[src/rtl/gpr_wb_buffer_pkg.sv]
`default_nettype none
// +--------------------------------------------------------------------------+
// | gpr_wb_buffer_pkg                                                        |
// | Shared GPR write-back constants, queue entry layout and bypass helper.   |
// | Rev 1.0                                                                  |
// +--------------------------------------------------------------------------+
package gpr_wb_buffer_pkg;

  localparam logic [4:0] REG_ADDR_FLAG      = 5'd31;
  localparam logic [1:0] FLAG_OP_DIS        = 2'd0;
  localparam logic [1:0] FLAG_OP_SET        = 2'd1;
  localparam logic [1:0] FLAG_OP_SET_AND_WR = 2'd2;
  localparam int         WB_ENTRY_W         = 1 + 1 + 5 + 32 + 32;

  typedef struct packed {
    logic        we;
    logic        flag;
    logic [4:0]  addr;
    logic [31:0] data;
    logic [31:0] nflag;
  } wb_entry_t;

  // {hit, data} for one entry; the flag write lands after Din, so nflag wins.
  function automatic logic [32:0] byp_match(input wb_entry_t e, input logic [4:0] a,
                                            input logic vld);
    logic [32:0] r;
    r = '0;
    if (vld) begin
      if (e.flag && (a == REG_ADDR_FLAG))
        r = {1'b1, e.nflag};
      else if (e.we && (e.addr == a) && (a != 5'd0))
        r = {1'b1, e.data};
    end
    return r;
  endfunction

endpackage
`default_nettype wire

[src/rtl/gpr_wb_buffer_wb_fifo.sv]
`default_nettype none
// +--------------------------------------------------------------------------+
// | gpr_wb_buffer_wb_fifo                                                    |
// | Circular entry storage with per-entry valid bits, pointers and count.    |
// | Rev 1.0                                                                  |
// +--------------------------------------------------------------------------+
module gpr_wb_buffer_wb_fifo
  import gpr_wb_buffer_pkg::*;
#(
  parameter int DEPTH = 4,
  parameter int PTR_W = 2
) (
  input  logic             clk,
  input  logic             reset_n,
  input  logic             push,
  input  logic             merge,
  input  logic             pop,
  input  wb_entry_t        push_entry,
  output logic             full,
  output logic             empty,
  output logic [PTR_W:0]   count,
  output logic [PTR_W-1:0] head_ptr,
  output wb_entry_t        entries [DEPTH],
  output logic [DEPTH-1:0] valid
);

  logic [PTR_W-1:0] wr_ptr;
  logic [PTR_W:0]   cnt;
  wb_entry_t        mem [DEPTH];
  logic [PTR_W-1:0] tail_ptr;

  assign tail_ptr = wr_ptr - PTR_W'(1);
  assign full     = (cnt == (PTR_W+1)'(DEPTH));
  assign empty    = (cnt == '0);
  assign count    = cnt;
  assign entries  = mem;

  always_ff @(posedge clk) begin
    if (!reset_n) begin
      head_ptr <= '0;
      wr_ptr   <= '0;
      cnt      <= '0;
      valid    <= '0;
    end else begin
      if (pop) begin
        valid[head_ptr] <= 1'b0;
        head_ptr        <= head_ptr + PTR_W'(1);
      end
      if (push) begin
        mem[wr_ptr]   <= push_entry;
        valid[wr_ptr] <= 1'b1;
        wr_ptr        <= wr_ptr + PTR_W'(1);
      end
      if (merge)
        mem[tail_ptr].data <= push_entry.data;
      case ({push, pop})
        2'b10:   cnt <= cnt + (PTR_W+1)'(1);
        2'b01:   cnt <= cnt - (PTR_W+1)'(1);
        default: cnt <= cnt;
      endcase
    end
  end

endmodule
`default_nettype wire

[src/rtl/gpr_wb_buffer.sv]
`default_nettype none
// +--------------------------------------------------------------------------+
// | gpr_wb_buffer                                                            |
// | GPR write-back queue: drains into the GPR write port, supplies bypass.   |
// | Optional macro GPR_WB_COALESCE_EN merges same-register writes at tail.   |
// | Rev 1.0                                                                  |
// +--------------------------------------------------------------------------+
module gpr_wb_buffer
  import gpr_wb_buffer_pkg::*;
#(
  parameter int DEPTH = 4,
  parameter int PTR_W = 2
) (
  input  logic             clk,
  input  logic             reset_n,
  input  logic             push_valid,
  output logic             push_ready,
  input  logic             push_we,
  input  logic [4:0]       push_addr,
  input  logic [31:0]      push_data,
  input  logic             push_flag,
  input  logic [31:0]      push_nflag,
  input  logic             drain_en,
  output logic             gpr_we,
  output logic [4:0]       gpr_awr,
  output logic [31:0]      gpr_din,
  output logic [1:0]       gpr_flagop,
  output logic [31:0]      gpr_nflag,
  input  logic [4:0]       byp_a1,
  input  logic [4:0]       byp_a2,
  output logic             byp_hit1,
  output logic             byp_hit2,
  output logic [31:0]      byp_data1,
  output logic [31:0]      byp_data2,
  output logic [PTR_W:0]   count
);

  logic             full;
  logic             empty;
  logic [PTR_W-1:0] head_ptr;
  wb_entry_t        entries [DEPTH];
  logic [DEPTH-1:0] valid;
  wb_entry_t        new_entry;
  wb_entry_t        head;
  logic             accept;
  logic             store;
  logic             merge;
  logic             alloc;
  logic             pop;

  assign push_ready = !full;
  assign accept     = push_valid && push_ready;
  assign pop        = drain_en && !empty;

  // Writes to r0 are discarded; an entry left with nothing to do is dropped.
  assign new_entry.we    = push_we && (push_addr != 5'd0);
  assign new_entry.flag  = push_flag;
  assign new_entry.addr  = push_addr;
  assign new_entry.data  = push_data;
  assign new_entry.nflag = push_nflag;
  assign store           = accept && (new_entry.we || push_flag);

`ifdef GPR_WB_COALESCE_EN
  logic [PTR_W-1:0] tail_idx;
  wb_entry_t        tail;
  assign tail_idx = head_ptr + count[PTR_W-1:0] - PTR_W'(1);
  assign tail     = entries[tail_idx];
  assign merge    = store && new_entry.we && !push_flag && !empty && valid[tail_idx] &&
                    tail.we && !tail.flag && (tail.addr == push_addr) &&
                    !(pop && (count == (PTR_W+1)'(1)));
`else
  assign merge = 1'b0;
`endif

  assign alloc = store && !merge;

  gpr_wb_buffer_wb_fifo #(
    .DEPTH (DEPTH),
    .PTR_W (PTR_W)
  ) u_fifo (
    .clk        (clk),
    .reset_n    (reset_n),
    .push       (alloc),
    .merge      (merge),
    .pop        (pop),
    .push_entry (new_entry),
    .full       (full),
    .empty      (empty),
    .count      (count),
    .head_ptr   (head_ptr),
    .entries    (entries),
    .valid      (valid)
  );

  assign head = entries[head_ptr];

  always_comb begin
    gpr_we     = 1'b0;
    gpr_flagop = FLAG_OP_DIS;
    gpr_awr    = '0;
    gpr_din    = '0;
    gpr_nflag  = '0;
    if (pop) begin
      gpr_we    = head.we;
      gpr_awr   = head.addr;
      gpr_din   = head.data;
      gpr_nflag = head.nflag;
      if (head.flag)
        gpr_flagop = head.we ? FLAG_OP_SET_AND_WR : FLAG_OP_SET;
    end
  end

  logic [32:0]      r1;
  logic [32:0]      r2;
  logic [32:0]      m1;
  logic [32:0]      m2;
  logic [PTR_W-1:0] idx;

  // Scan oldest to youngest so the last hit is the youngest pending value.
  always_comb begin
    r1  = '0;
    r2  = '0;
    m1  = '0;
    m2  = '0;
    idx = '0;
    for (int i = 0; i < DEPTH; i++) begin
      idx = head_ptr + PTR_W'(i);
      m1  = byp_match(entries[idx], byp_a1, valid[idx]);
      m2  = byp_match(entries[idx], byp_a2, valid[idx]);
      if (m1[32]) r1 = m1;
      if (m2[32]) r2 = m2;
    end
  end

  assign byp_hit1  = r1[32];
  assign byp_data1 = r1[31:0];
  assign byp_hit2  = r2[32];
  assign byp_data2 = r2[31:0];

endmodule
`default_nettype wire

[config.mk]
export PLATFORM = asap7
export DESIGN_NAME = gpr_wb_buffer
export DESIGN_NICKNAME = d
export VERILOG_FILES = /design/src/rtl/gpr_wb_buffer_pkg.sv /design/src/rtl/gpr_wb_buffer_wb_fifo.sv /design/src/rtl/gpr_wb_buffer.sv
export SDC_FILE = /design/constraint.sdc
export NUM_CORES = 1
export LEC_CHECK = 0
export BUFFER_PORTS_ARGS = -buffer_cell BUFx2_ASAP7_75t_R
export CORE_MARGIN = 2
export CORE_UTILIZATION = 56
export CORNER = BC
export DETAILED_ROUTE_END_ITERATION = 6
export MAX_ROUTING_LAYER = M5
export PLACE_DENSITY = 0.87
export SLEW_MARGIN = 20
export SYNTH_ARGS = -nofsm -noshare
export SYNTH_HDL_FRONTEND = slang
export SYNTH_SLANG_ARGS = --single-unit
[constraint.sdc]
# times in ps, capacitances in fF
create_clock -name clk -period 265 [get_ports clk]
set_clock_uncertainty 10 [all_clocks]
set_input_delay 13.25 -clock clk [delete_from_list [all_inputs] [get_ports clk]]
set_output_delay 13.25 -clock clk [all_outputs]
set_load 10 [all_outputs]
==> impl_results.md, run 1 <==
- Top cells by area, synth: DFFHQNx1, AO21x1, OA211x2
- CTS Buf Count: 16
- DRC Markers: 0
- Root buffer cell: BUFx8
- Fin. Hold Viols: 0
- Fin. max-slew vios: 0
- WL/cell: 2.70 um
- Most frequent CP cell: BUFx6f
- Largest net degree at the start of global routing: 62
- M3 Resource Use GR: 34.5%
- Yosys warnings: 1
- Fill cells: between 3000 and 4000
- Place WS: -89.9 ps
- Clock latency on the worst-skew pair: 70 ps
- Via count: 35931
- Top cells by count, synth: AO21x1, NOR2x1, OA211x2
- Yosys reg bits: 295
- Synth Instances: ~3400
- Lkg Pwr: 344 nW
- Tcrit/Tclk final: 162%
- Failing checks: setup timing
- 1st-iter DRT viols: 1058
- M2 Usage GRT: roughly 28%
- Most common cell in the synthesized netlist: AO21x1
- Clock Tree Buf Depth: 3
- Crit-path max FO: 20
- Critical path, cell by cell: BUFx6f > BUFx6f > BUFx6f > OA211x2 > AOI21x1 > BUFx3 > XNOR2x2 > AND5x2 > OAI21x1 > BUFx6f > AO21x1 > AOI221x1 > BUFx3
- CP max-delay cell: DFFHQNx3
- H-tree depth: 1
- Post-route setup slack: -165 ps
- Yosys cell types: 43
- Total core area: 665 um2
- Slew @ Worst Pin: 94.4 ps
- Worst path max stage delay: 52 ps
- Vias/cell: 8.13
- CTS tree: built
- Type of the worst setup path: reg2out
- Clk sinks: 295
- DRT antenna net count: 0
- Status: finished with violations
- RSZ-0062 raised after global routing: true
- Placer congestion estimate: 0.747
- CP Launch Point: u_fifo.head_ptr[1]
- Final setup viols: between 100 and 150
- Layout Cells excl Fill: between 4000 and 5000
- Number of inserted diodes: 0
- Clk pin slew, worst setup/hold paths: 15 ps
- Worst slew margin: 70.5%
- Num rows: 95
- Top cell type's share of synthesized area: 22.7%
- M3 Wirelength: 6300 um
- CP endpoint kind: primary output
- Nets: 4255
- Worst r2r dst: u_fifo.entries[272]
- Critical Path Sink: byp_data2[11]
- Grt total ovfl: 0
- R2R Setup Slk: -4 ps
- Reg2reg start: u_fifo.count[0]
- Hold_ws: 5.99 ps
- Vias in the first global route: 32699
- DIE HEIGHT: 30.0 um
- Layout cell share with drive strength beyond 1: a little under half
- Layout area overhead: 24.4%
- Detail Placement HPWL: between 8000 and 9000 um
- IO Port Bufs: 226
- Worst r2r path cells: 10
- # IOs: 227
- Ys async rst share: 0%
- First drt pass iteration count: 6
- Starting Density: 57.0%
- Placed cell count: 3949
- Syn nets: 3448
- Sequential share of the synthesized area: 22.7%
- M4 Wirelength: 1750 um
- Max_cap viols: 0
- Startpoint types: flop
- WL final: around 12000 um
- Hold/Removal Path Class: in2reg
- Max frequency: 2.33 GHz
- M2 Routed Length: between 3000 and 4000 um
- Required time of the critical path: 242 ps
- Mean post-synth cell area: ~0.11 um2
- Mapped cell area: between 300 and 400 um2
- Minimum clock period: around 430 ps
- Synth area leader: DFFHQNx1
- Die W: ~30 um
- M4 Use GR: 4.30%
- Most used routing layer: M3
- VDD IR max: 12100 uV
- GRT Total Usage: 19.5%
- Worst Path Arrival: 407 ps
- PD cells: 28900 nW/um2
- Top_reg_cell synth: DFFHQNx1
- Die footprint: ~900 um2
- First-pass GRT wire length: around 17000 um
==> repair_timing <==
item	4_1_cts	5_1_grt
setup endpoints to repair	138	154
endpoints found under the hold margin	295	0
setup buffers	19	8
gates resized for setup	246	57
pin swaps	3	38
gates cloned	9	8
hold buffers	397	0
==> logic make-up (layout without fill, tap and decap cells) <==
kind of cell / Yosys count / count (layout) / share of synthesized area [%]
XOR/XNOR: 16 / 16 / 0.681
AO/OA/AOI/OAI: 1489 / 1489 / 42.8
buffers and inverters: 507 / 1322 / 8.68
AND/OR/NAND/NOR: 1056 / 1058 / 25.1
flip-flops: 295 / 295 / 22.7
==> state kept, by name, indices dropped and copies added (netlist names) <==
name and cells:
u_fifo.head_ptr 2, u_fifo.wr_ptr 2, u_fifo.entries 284, u_fifo.count 3, u_fifo.valid 4
==> worst min path at each step <==
stage              startpoint                   to  slack, ps  depth (start not counted)
2_1_floorplan    push_data[0]  u_fifo.entries[103]          7                          1
3_3_place_gp    push_data[26]  u_fifo.entries[200]         23                          2
3_5_place_dp   push_nflag[13]   u_fifo.entries[84]         22                          2
4_1_cts             push_flag  u_fifo.entries[211]        0.5                          6
5_1_grt               push_we  u_fifo.entries[141]          2                          6
6_report         push_addr[1]   u_fifo.entries[65]          6                          6
==> report_power, final <==
| part | total, mW | switching (mW) | internal (mW) |
|---|---|---|---|
| sequential | 3.41 | 0.679 | 2.73 |
| combinational | 9.00 | 4.49 | 4.52 |
| clock | 1.24 | 0.620 | 0.621 |
==> metal layers <==
layer	part of all wire (%)	vias to the layer above
M2	26	18699
M1	-	13472
M4	15	584
M7	0	-
M3	53	3176
M6	0	0
M5	6.6	0
==> layout make-up <==
| type | instances | area [um2] | share of cell area, % |
|---|---|---|---|
| flip-flops and latches | 295 | 86.1 | 18.2 |
| well taps | 238 | 6.94 | 1.47 |
| inverters | 184 | 8.24 | 1.75 |
| clock buffers | 25 | 5.93 | 1.26 |
| repair buffers | 1110 | 101 | 21.5 |
| multi-input cells | 2563 | 262 | 55.6 |
| clock inverters | 3 | 0.758 | 0.161 |
==> layout by cell type, fill, tap and decap left out, types with 19 or more instances in the layout <==
master and count:
AO221x1 45, AO22x1 31, AOI221x1 21, AOI21x1 178, OA22x2 25, AND2x2 273, BUFx2 546, OA21x2 135
DFFHQNx1 293, BUFx6f 153, BUFx3 385, OAI21x1 42, AND3x1 31, NAND2x1 260, AO21x1 595, OR2x2 19
NAND3x1 28, OA211x2 317, AOI22x1 45, NOR2x1 354, INVx1 181, OR3x1 47
==> worst max-delay path: cells and delay by family, from the launching register on <==
family	cells	cell delay, ps
AO/OA/AOI/OAI	5	100
XOR/XNOR	1	24
buffers and inverters	6	112
flip-flops	1	52
AND/OR/NAND/NOR	1	30
==> stage by stage <==
stage	TNS (ps)	util (%)	total power, mW	instance area, um2
detailed placement	-7067	63.6	11.9	423
global route	-17188	71.0	14.0	472
floorplan	-2864	-	10.1	381
CTS	-15235	70.4	13.4	468
global placement	-6705	63.6	11.8	423
finish	-16252	71.0	13.7	472
Note: power is estimated with default switching activity, not from simulation.
==> run 2: changes to the inputs <==
Settings changed: ABC_AREA set to 1.
==> run 2 against run 1 <==
The flow finishes with violations (hold timing, setup timing). Worst setup slack lost 6.4 ps. Total power increased by 20%. Combinational power increased by 27%. Clock power rose by 27%. Non-clock buffer count shrank 6. Fmax fell by 1.5%. Hold slack got worse by 6.3 ps. Clock-buffer cell count increased by 5. Utilization increased by 1.0 points. Sequential power about the same.
==> impl_results.md, run 2 <==
- Most common cell after layout, fill and taps aside: AO21x1 (unchanged)
- WL/cell: 2.78 um (was 2.70 um)
- CP endpoint kind: primary output (unchanged)
- Max_cap viols: 0 (unchanged)
- Layout cell share with drive strength beyond 1: 39.7% (was 47.4%)
- Hold/Removal Path Class: in2reg (unchanged)
- 1st-iter DRT viols: 782 (was 1058)
- Simple-Gate Fraction of Synth Area: 37.1% (was 25.1%)
- M3 Wirelength: 6970 um (was 6300 um)
- Top cells by area, synth: DFFHQNx1, AO21x1, NOR2x1 (was DFFHQNx1, AO21x1, OA211x2)
- Final Util: 72.0% (was 71.0%)
- Reg2reg start: u_fifo.count[0] (unchanged)
- Post-route setup slack: -172 ps (was -165 ps)
- Num rows: 98 (was 95)
- Lkg Pwr: 381 nW (was 344 nW)
- Vias/cell: 7.93 (was 8.13)
- Ys async rst share: 0% (unchanged)
- Commonest non-fill, non-tap cells in the layout: AO21x1, NOR2x1, BUFx2 (was AO21x1, BUFx2, BUFx3)
- Post-synthesis compound-gate area fraction: 33.4% (was 42.8%)
- CP Launch Point: u_fifo.head_ptr[0] (was u_fifo.head_ptr[1])
- Total core area: 709 um2 (was 665 um2)
- Starting Density: 57.0% (about the same)
- Fin. Hold Viols: 2 (was 0)
- Slew @ Worst Pin: 171 ps (was 94.4 ps)
- Syn nets: 3905 (was 3448)
- Failing checks: hold timing, setup timing (was setup timing)
- PD cells: 32200 nW/um2 (was 28900 nW/um2)
- Vias in the first global route: 34102 (was 32699)
- Nets: 4708 (was 4255)
- Number of inserted diodes: 0 (unchanged)
- Max FFs per register: 284 (unchanged)
- Via count: 38685 (was 35931)
- Worst path max stage delay: 52 ps (about the same)
- Status: finished with violations (unchanged)
- XOR/XNOR Fraction of Synth Area: 0.516% (was 0.681%)
- Die W: 30.9 um (was 30.0 um)
- Clock latency on the worst-skew pair: 69 ps (was 70 ps)
- Startpoint types: flop (unchanged)
- Critical path, cell by cell: BUFx6f > INVx11 > BUFx6f > BUFx12f > AO21x1 > INVx1 > AO21x2 > NAND2x2 > BUFx24 > NOR2x1 > AO21x1 > AND2x2 > OAI21x1 > AOI21x1 > BUFx6f (was BUFx6f > BUFx6f > BUFx6f > OA211x2 > AOI21x1 > BUFx3 > XNOR2x2 > AND5x2 > OAI21x1 > BUFx6f > AO21x1 > AOI221x1 > BUFx3)
- Clk pin slew, worst setup/hold paths: 20 ps (was 15 ps)
- VDD IR max: 15000 uV (was 12100 uV)
- Detail Placement HPWL: 9620 um (was 8680 um)
- Worst slew margin: 46.7% (was 70.5%)
- Fill cells: 3001 (was 3049)
- Die footprint: 953 um2 (was 901 um2)
- M2 Routed Length: 3720 um (was 3090 um)
- Root buffer cell: BUFx8 (unchanged)
- Yosys reg bits: 295 (unchanged)
- Sequential share of the synthesized area: 21.3% (was 22.7%)
- Final instance area: 510 um2 (was 472 um2)
- Minimum clock period: 437 ps (was 430 ps)
- Top cells by count, synth: AO21x1, NOR2x1, AND2x2 (was AO21x1, NOR2x1, OA211x2)
- Crit-path max FO: 41 (was 20)
- Tcrit/Tclk final: 165% (was 162%)
- Most common cell in the synthesized netlist: AO21x1 (unchanged)
- Largest net degree at the start of global routing: 75 (was 62)
- Grt total ovfl: 0 (unchanged)
- CTS Buf Count: 18 (was 16)
- DRC Markers: 0 (unchanged)
- Required time of the critical path: 242 ps (about the same)
- M4 Wirelength: 2200 um (was 1750 um)
- Adder-Cell Fraction of Synth Area: 0% (unchanged)
- Synth Instances: 3820 (was 3363)
- Mapped cell area: 404 um2 (was 379 um2)
- GRT Total Usage: 19.9% (was 19.5%)
- Synth area leader: DFFHQNx1 (unchanged)
- CTS tree: built (unchanged)
- First drt pass iteration count: 5 (was 6)
- Mean post-synth cell area: 0.106 um2 (was 0.113 um2)
- WL final: 13500 um (was 11900 um)
- Hold Path Origin: push_data[17] (was push_addr[1])
- Main combinational cell family by area after synthesis: simple AND/OR/NAND/NOR gates (was compound AO/OA/AOI/OAI gates)
- Post-Place Cell Area: 451 um2 (was 423 um2)
- First-pass GRT wire length: 18800 um (was 17400 um)
- Clock Tree Buf Depth: 3 (unchanged)
- # IOs: 227 (unchanged)
- H-tree depth: 1 (unchanged)
- Sum Neg Setup Slack: -17215 ps (was -16252 ps)
- Max frequency: 2.29 GHz (was 2.33 GHz)
- Placer congestion estimate: 0.781 (was 0.747)
- DIE HEIGHT: 30.9 um (was 30.0 um)
- Final setup viols: 146 (unchanged)
- Fin. max-slew vios: 0 (unchanged)
- RSZ-0062 raised after global routing: true (unchanged)
- DRT antenna net count: 0 (unchanged)
- CP max-delay cell: DFFHQNx3 (unchanged)
- Top_reg_cell synth: DFFHQNx1 (unchanged)
- Clk sinks: 295 (unchanged)
- IO Port Bufs: 226 (unchanged)
- Most frequent CP cell: BUFx6f (unchanged)
- Top cell type's share of synthesized area: 21.3% (was 22.7%)
- Yosys warnings: 1 (unchanged)
- Worst Path Arrival: 413 ps (was 407 ps)
- Yosys cell types: 34 (was 43)
- Hold_ws: -0.315 ps (was 5.99 ps)
- Type of the worst setup path: reg2out (unchanged)
- Layout area overhead: 26.2% (was 24.4%)
## run 2: changes by cell type in the layout (fill, tap and decap cells not counted), sizes merged, moves of 46 or more
cell / before / now
AND3: 33 / 91
NOR2: 355 / 829
NOR3: 3 / 59
AO21: 603 / 876
OR3: 48 / 2
OA211: 317 / 0
AND2: 280 / 337
OA21: 135 / 222
AOI21: 178 / 131
OAI21: 42 / 144
## run 2: layer usage
layer / vias up / share of wire, % / track usage, %
M2: 20258 / 27 / 30.9
M6: 0 / 0 / -
M4: 519 / 16 / 4.83
M3: 3705 / 51 / 33.8
M1: 14203 / - / -
M7: - / 0 / -
M5: 0 / 4.8 / 4.03
## run 2: cells by family after synthesis
| kind of cell | count (synthesis) |
|---|---|
| flops | 295 |
| compound gates | 1396 |
| xor+xnor | 13 |
| simple gates | 1653 |
| buf+inv | 463 |
## run 2: repair_timing
item | 4_1_cts | 5_1_grt
endpoints found under the setup margin | 138 | 151
hold buffers | 384 | 2
gates resized for setup | 282 | 229
setup buffers | 10 | 25
pin swaps | 11 | 48
endpoints found under the hold margin | 295 | 3
gates cloned | 3 | 15
## run 2: worst paths after layout
| kind | endpoint | slack, ps | depth (start not counted) |
|---|---|---|---|
| max | byp_data2[16] | -172 | 15 |
| min | u_fifo.entries[49] | -0.3 | 6 |
| max reg2reg | u_fifo.entries[148] | -4 | 9 |
| min reg2reg | u_fifo.entries[155] | 37 | 2 |
## run 2: cell type report
cell class | count | area [um2] | area share, %
Tap cell | 246 | 7.17 | 1.41
Timing Repair Buffer | 1104 | 109 | 21.4
Sequential cell | 295 | 86.1 | 16.9
Multi-Input combinational cell | 3062 | 292 | 57.3
Clock buffer | 30 | 8.49 | 1.66
Clock inverter | 2 | 0.219 | 0.0429
Inverter | 142 | 6.65 | 1.30
## run 2: stage by stage
stage / cells / power (mW) / setup WS, ps
after global placement: 4412 / 13.6 / -78.3
final: 4881 / 16.4 / -172
after floorplan: 3820 / 11.7 / -49.0
after CTS: 4841 / 15.7 / -144
after detailed placement: 4412 / 13.8 / -78.9
after global routing: 4881 / 16.7 / -166
## run 2: power breakdown
group	internal [mW]	switching (mW)
clock network	0.913	0.661
logic	5.41	6.00
registers	2.84	0.605
total	9.16	7.27
## run 2: critical path, delay by kind of cell, from the launching register on
kind / cells / cell delay (ps)
and+or+nand+nor: 3 / 48
DFF: 1 / 52
buffers and inverters: 7 / 109
AOI/OAI and AO/OA: 5 / 83
==> run 3: changes to the inputs <==
Settings changed: GPL_TIMING_DRIVEN set to 0.
==> run 3 against run 2 <==
The flow finishes with violations (setup timing). Critical endpoint is now byp_data1[16]. Routed wire length grew 17%. Clock-buffer cell count shrank 8. Sequential power grew 2%. Clock power shrank 15%. Total power shrank 3.8%. Combinational power shrank 4%. Via count grew 3.8%. Largest power group unchanged. Critical path type unchanged. Largest cell class unchanged. First-iteration DRC count grew 36%. Non-clock buffer count shrank 119.
==> impl_results.md, run 3 (synthesized netlist as in run 2, its figures left out) <==
- Status: finished with violations (unchanged)
- Failing checks: setup timing (was hold timing, setup timing)
- Layout cell share with drive strength beyond 1: 38.5% (was 39.7%)
- Type of the worst setup path: reg2out (unchanged)
- M4 Wirelength: 3270 um (was 2200 um)
- Largest net degree at the start of global routing: 28 (was 75)
- Minimum clock period: 425 ps (was 437 ps)
- H-tree depth: 1 (unchanged)
- Highest metal used: M5 (unchanged)
- Nets: 4589 (was 4708)
- GRT Total Usage: 24.2% (was 19.9%)
- Max frequency: 2.35 GHz (was 2.29 GHz)
- Vias/cell: 8.43 (was 7.93)
- CTS Buf Count: 17 (was 18)
- Clock latency on the worst-skew pair: 70 ps (was 69 ps)
- Detail Placement HPWL: 11900 um (was 9620 um)
- First-pass GRT wire length: 21800 um (was 18800 um)
- RSZ-0062 raised after global routing: true (unchanged)
- DRT antenna net count: 0 (unchanged)
- M2 Routed Length: 4300 um (was 3720 um)
- DIE HEIGHT: 30.9 um (unchanged)
- Post-route setup slack: -160 ps (was -172 ps)
- Vias in the first global route: 34306 (was 34102)
- Pint: 8.26 mW (was 9.16 mW)
- Fin. Hold Viols: 0 (was 2)
- Final setup viols: 388 (was 146)
- CTS tree: built (unchanged)
- Startpoint types: flop (unchanged)
- # IOs: 227 (unchanged)
- Worst Path Arrival: 402 ps (was 413 ps)
- Die footprint: 953 um2 (unchanged)
- Layout area overhead: 21.7% (was 26.2%)
- IO Port Bufs: 215 (was 226)
- Hold/Removal Path Class: in2reg (unchanged)
- Crit-path max FO: 8 (was 41)
- Total core area: 709 um2 (unchanged)
- Placer congestion estimate: 0.982 (was 0.781)
- 1st-iter DRT viols: 1067 (was 782)
- VDD IR max: 12500 uV (was 15000 uV)
- Clk pin slew, worst setup/hold paths: 14 ps (was 20 ps)
- Clk sinks: 295 (unchanged)
- PD cells: 32100 nW/um2 (was 32200 nW/um2)
- Starting Density: 57.0% (unchanged)
- Lkg Pwr: 361 nW (was 381 nW)
- Max FFs per register: 284 (unchanged)
- DRC Markers: 0 (unchanged)
- Clock Tree Buf Depth: 3 (unchanged)
- Final Util: 69.4% (was 72.0%)
- Grt total ovfl: 0 (unchanged)
- First drt pass iteration count: 6 (was 5)
- Fin. max-slew vios: 0 (unchanged)
- Root buffer cell: BUFx8 (unchanged)
- Die W: 30.9 um (unchanged)
- Via count: 40139 (was 38685)
- Slew @ Worst Pin: 72.7 ps (was 171 ps)
- Hold_ws: 2.68 ps (was -0.315 ps)
- Fill cells: 3521 (was 3001)
- Place WS: -118 ps (was -78.9 ps)
- Sw Share: 47.7% (was 44.3%)
- Clk network pwr share: 8.5% (was 9.6%)
- Max_cap viols: 0 (unchanged)
- Required time of the critical path: 242 ps (about the same)
- Part of the power in registers: 22.1% (was 21.0%)
- Worst slew margin: 77.3% (was 46.7%)
- Number of inserted diodes: 0 (unchanged)
- WL/cell: 3.34 um (was 2.78 um)
- Power share of the combinational group: 69.4% (was 69.5%)
- Commonest non-fill, non-tap cells in the layout: AO21x1, NOR2x1, BUFx2 (unchanged)
- M3 Wirelength: 7100 um (was 6970 um)
- Most common cell after layout, fill and taps aside: AO21x1 (unchanged)
- WL final: 15900 um (was 13500 um)
- Tcrit/Tclk final: 160% (was 165%)
- CP endpoint kind: primary output (unchanged)
- Psw: 7.54 mW (was 7.27 mW)
- Num rows: 98 (unchanged)
==> run 3: changes by cell type in the layout (fill, tap and decap cells not counted), sizes merged <==
cell,previous run,this run
BUF,1134,1007
INV,144,148
CKINVDC,0,2
XOR2,12,13
==> run 3: routing by layer <==
metal | track usage (%) | up-vias
M1 | - | 13965
M7 | - | -
M3 | 36.2 | 4917
M6 | - | 0
M4 | 9.18 | 789
M5 | 7.66 | 0
M2 | 38.1 | 20468
==> run 3: final timing paths <==
kind / depth (start not counted) / to / slack, ps / startpoint
min: 6 / u_fifo.head_ptr[0] / 3 / drain_en
max: 14 / byp_data1[16] / -160 / u_fifo.head_ptr[0]
max reg2reg: 10 / u_fifo.entries[235] / -41 / u_fifo.count[0]
min reg2reg: 2 / u_fifo.entries[195] / 37 / u_fifo.entries[195]
==> run 3: per-stage QoR <==
step,cell area (um2),std cells,setup TNS (ps),power (mW)
6_report,492,4761,-21825,15.8
5_1_grt,492,4761,-23419,16.0
4_1_cts,482,4723,-19286,15.1
3_5_place_dp,432,4281,-15141,13.3
3_3_place_gp,432,4281,-14659,13.2
2_1_floorplan,409,3820,-2842,11.7
==> run 3: power groups by stage <==
stage | clock [mW] | sequential, mW | combinational, mW
2_1_floorplan | 0 | 3.41 | 8.30
3_3_place_gp | 0 | 3.51 | 9.72
3_5_place_dp | 0 | 3.52 | 9.82
4_1_cts | 1.32 | 3.47 | 10.3
5_1_grt | 1.37 | 3.51 | 11.1
6_report | 1.34 | 3.50 | 11.0
==> run 3: final cells by class <==
| type | instances | area, um2 | area share (%) |
|---|---|---|---|
| repair buffers | 665 | 58.2 | 11.8 |
| clock inverters | 8 | 1.39 | 0.282 |
| multi-input cells | 3063 | 292 | 59.3 |
| clock buffers | 22 | 5.95 | 1.21 |
| inverters | 142 | 6.53 | 1.33 |
| plain buffers | 320 | 34.9 | 7.10 |
| flip-flops and latches | 295 | 86.0 | 17.5 |
| well taps | 246 | 7.17 | 1.46 |
==> run 3: what timing repair did <==
item / in CTS / in global routing
hold buffers: 366 / 0
gates cloned: 12 / 13
gates resized for setup: 457 / 209
hold endpoints to repair: 295 / 0
setup buffers: 35 / 25
pin swaps: 24 / 32
setup endpoints to repair: 387 / 388
==> run 3: critical path, cell delays in order (launching register included) <==
cell	delay (ps)
DFFHQNx1	49
BUFx6f	22
XNOR2x2	37
BUFx3	20
NOR2x1	10
OA21x2	20
NAND2x1	12
NOR2x2	13
NAND3x2	19
AOI21x1	19
INVx3	22
BUFx6f	20
OA21x2	18
AOI21x1	14
BUFx6f	20
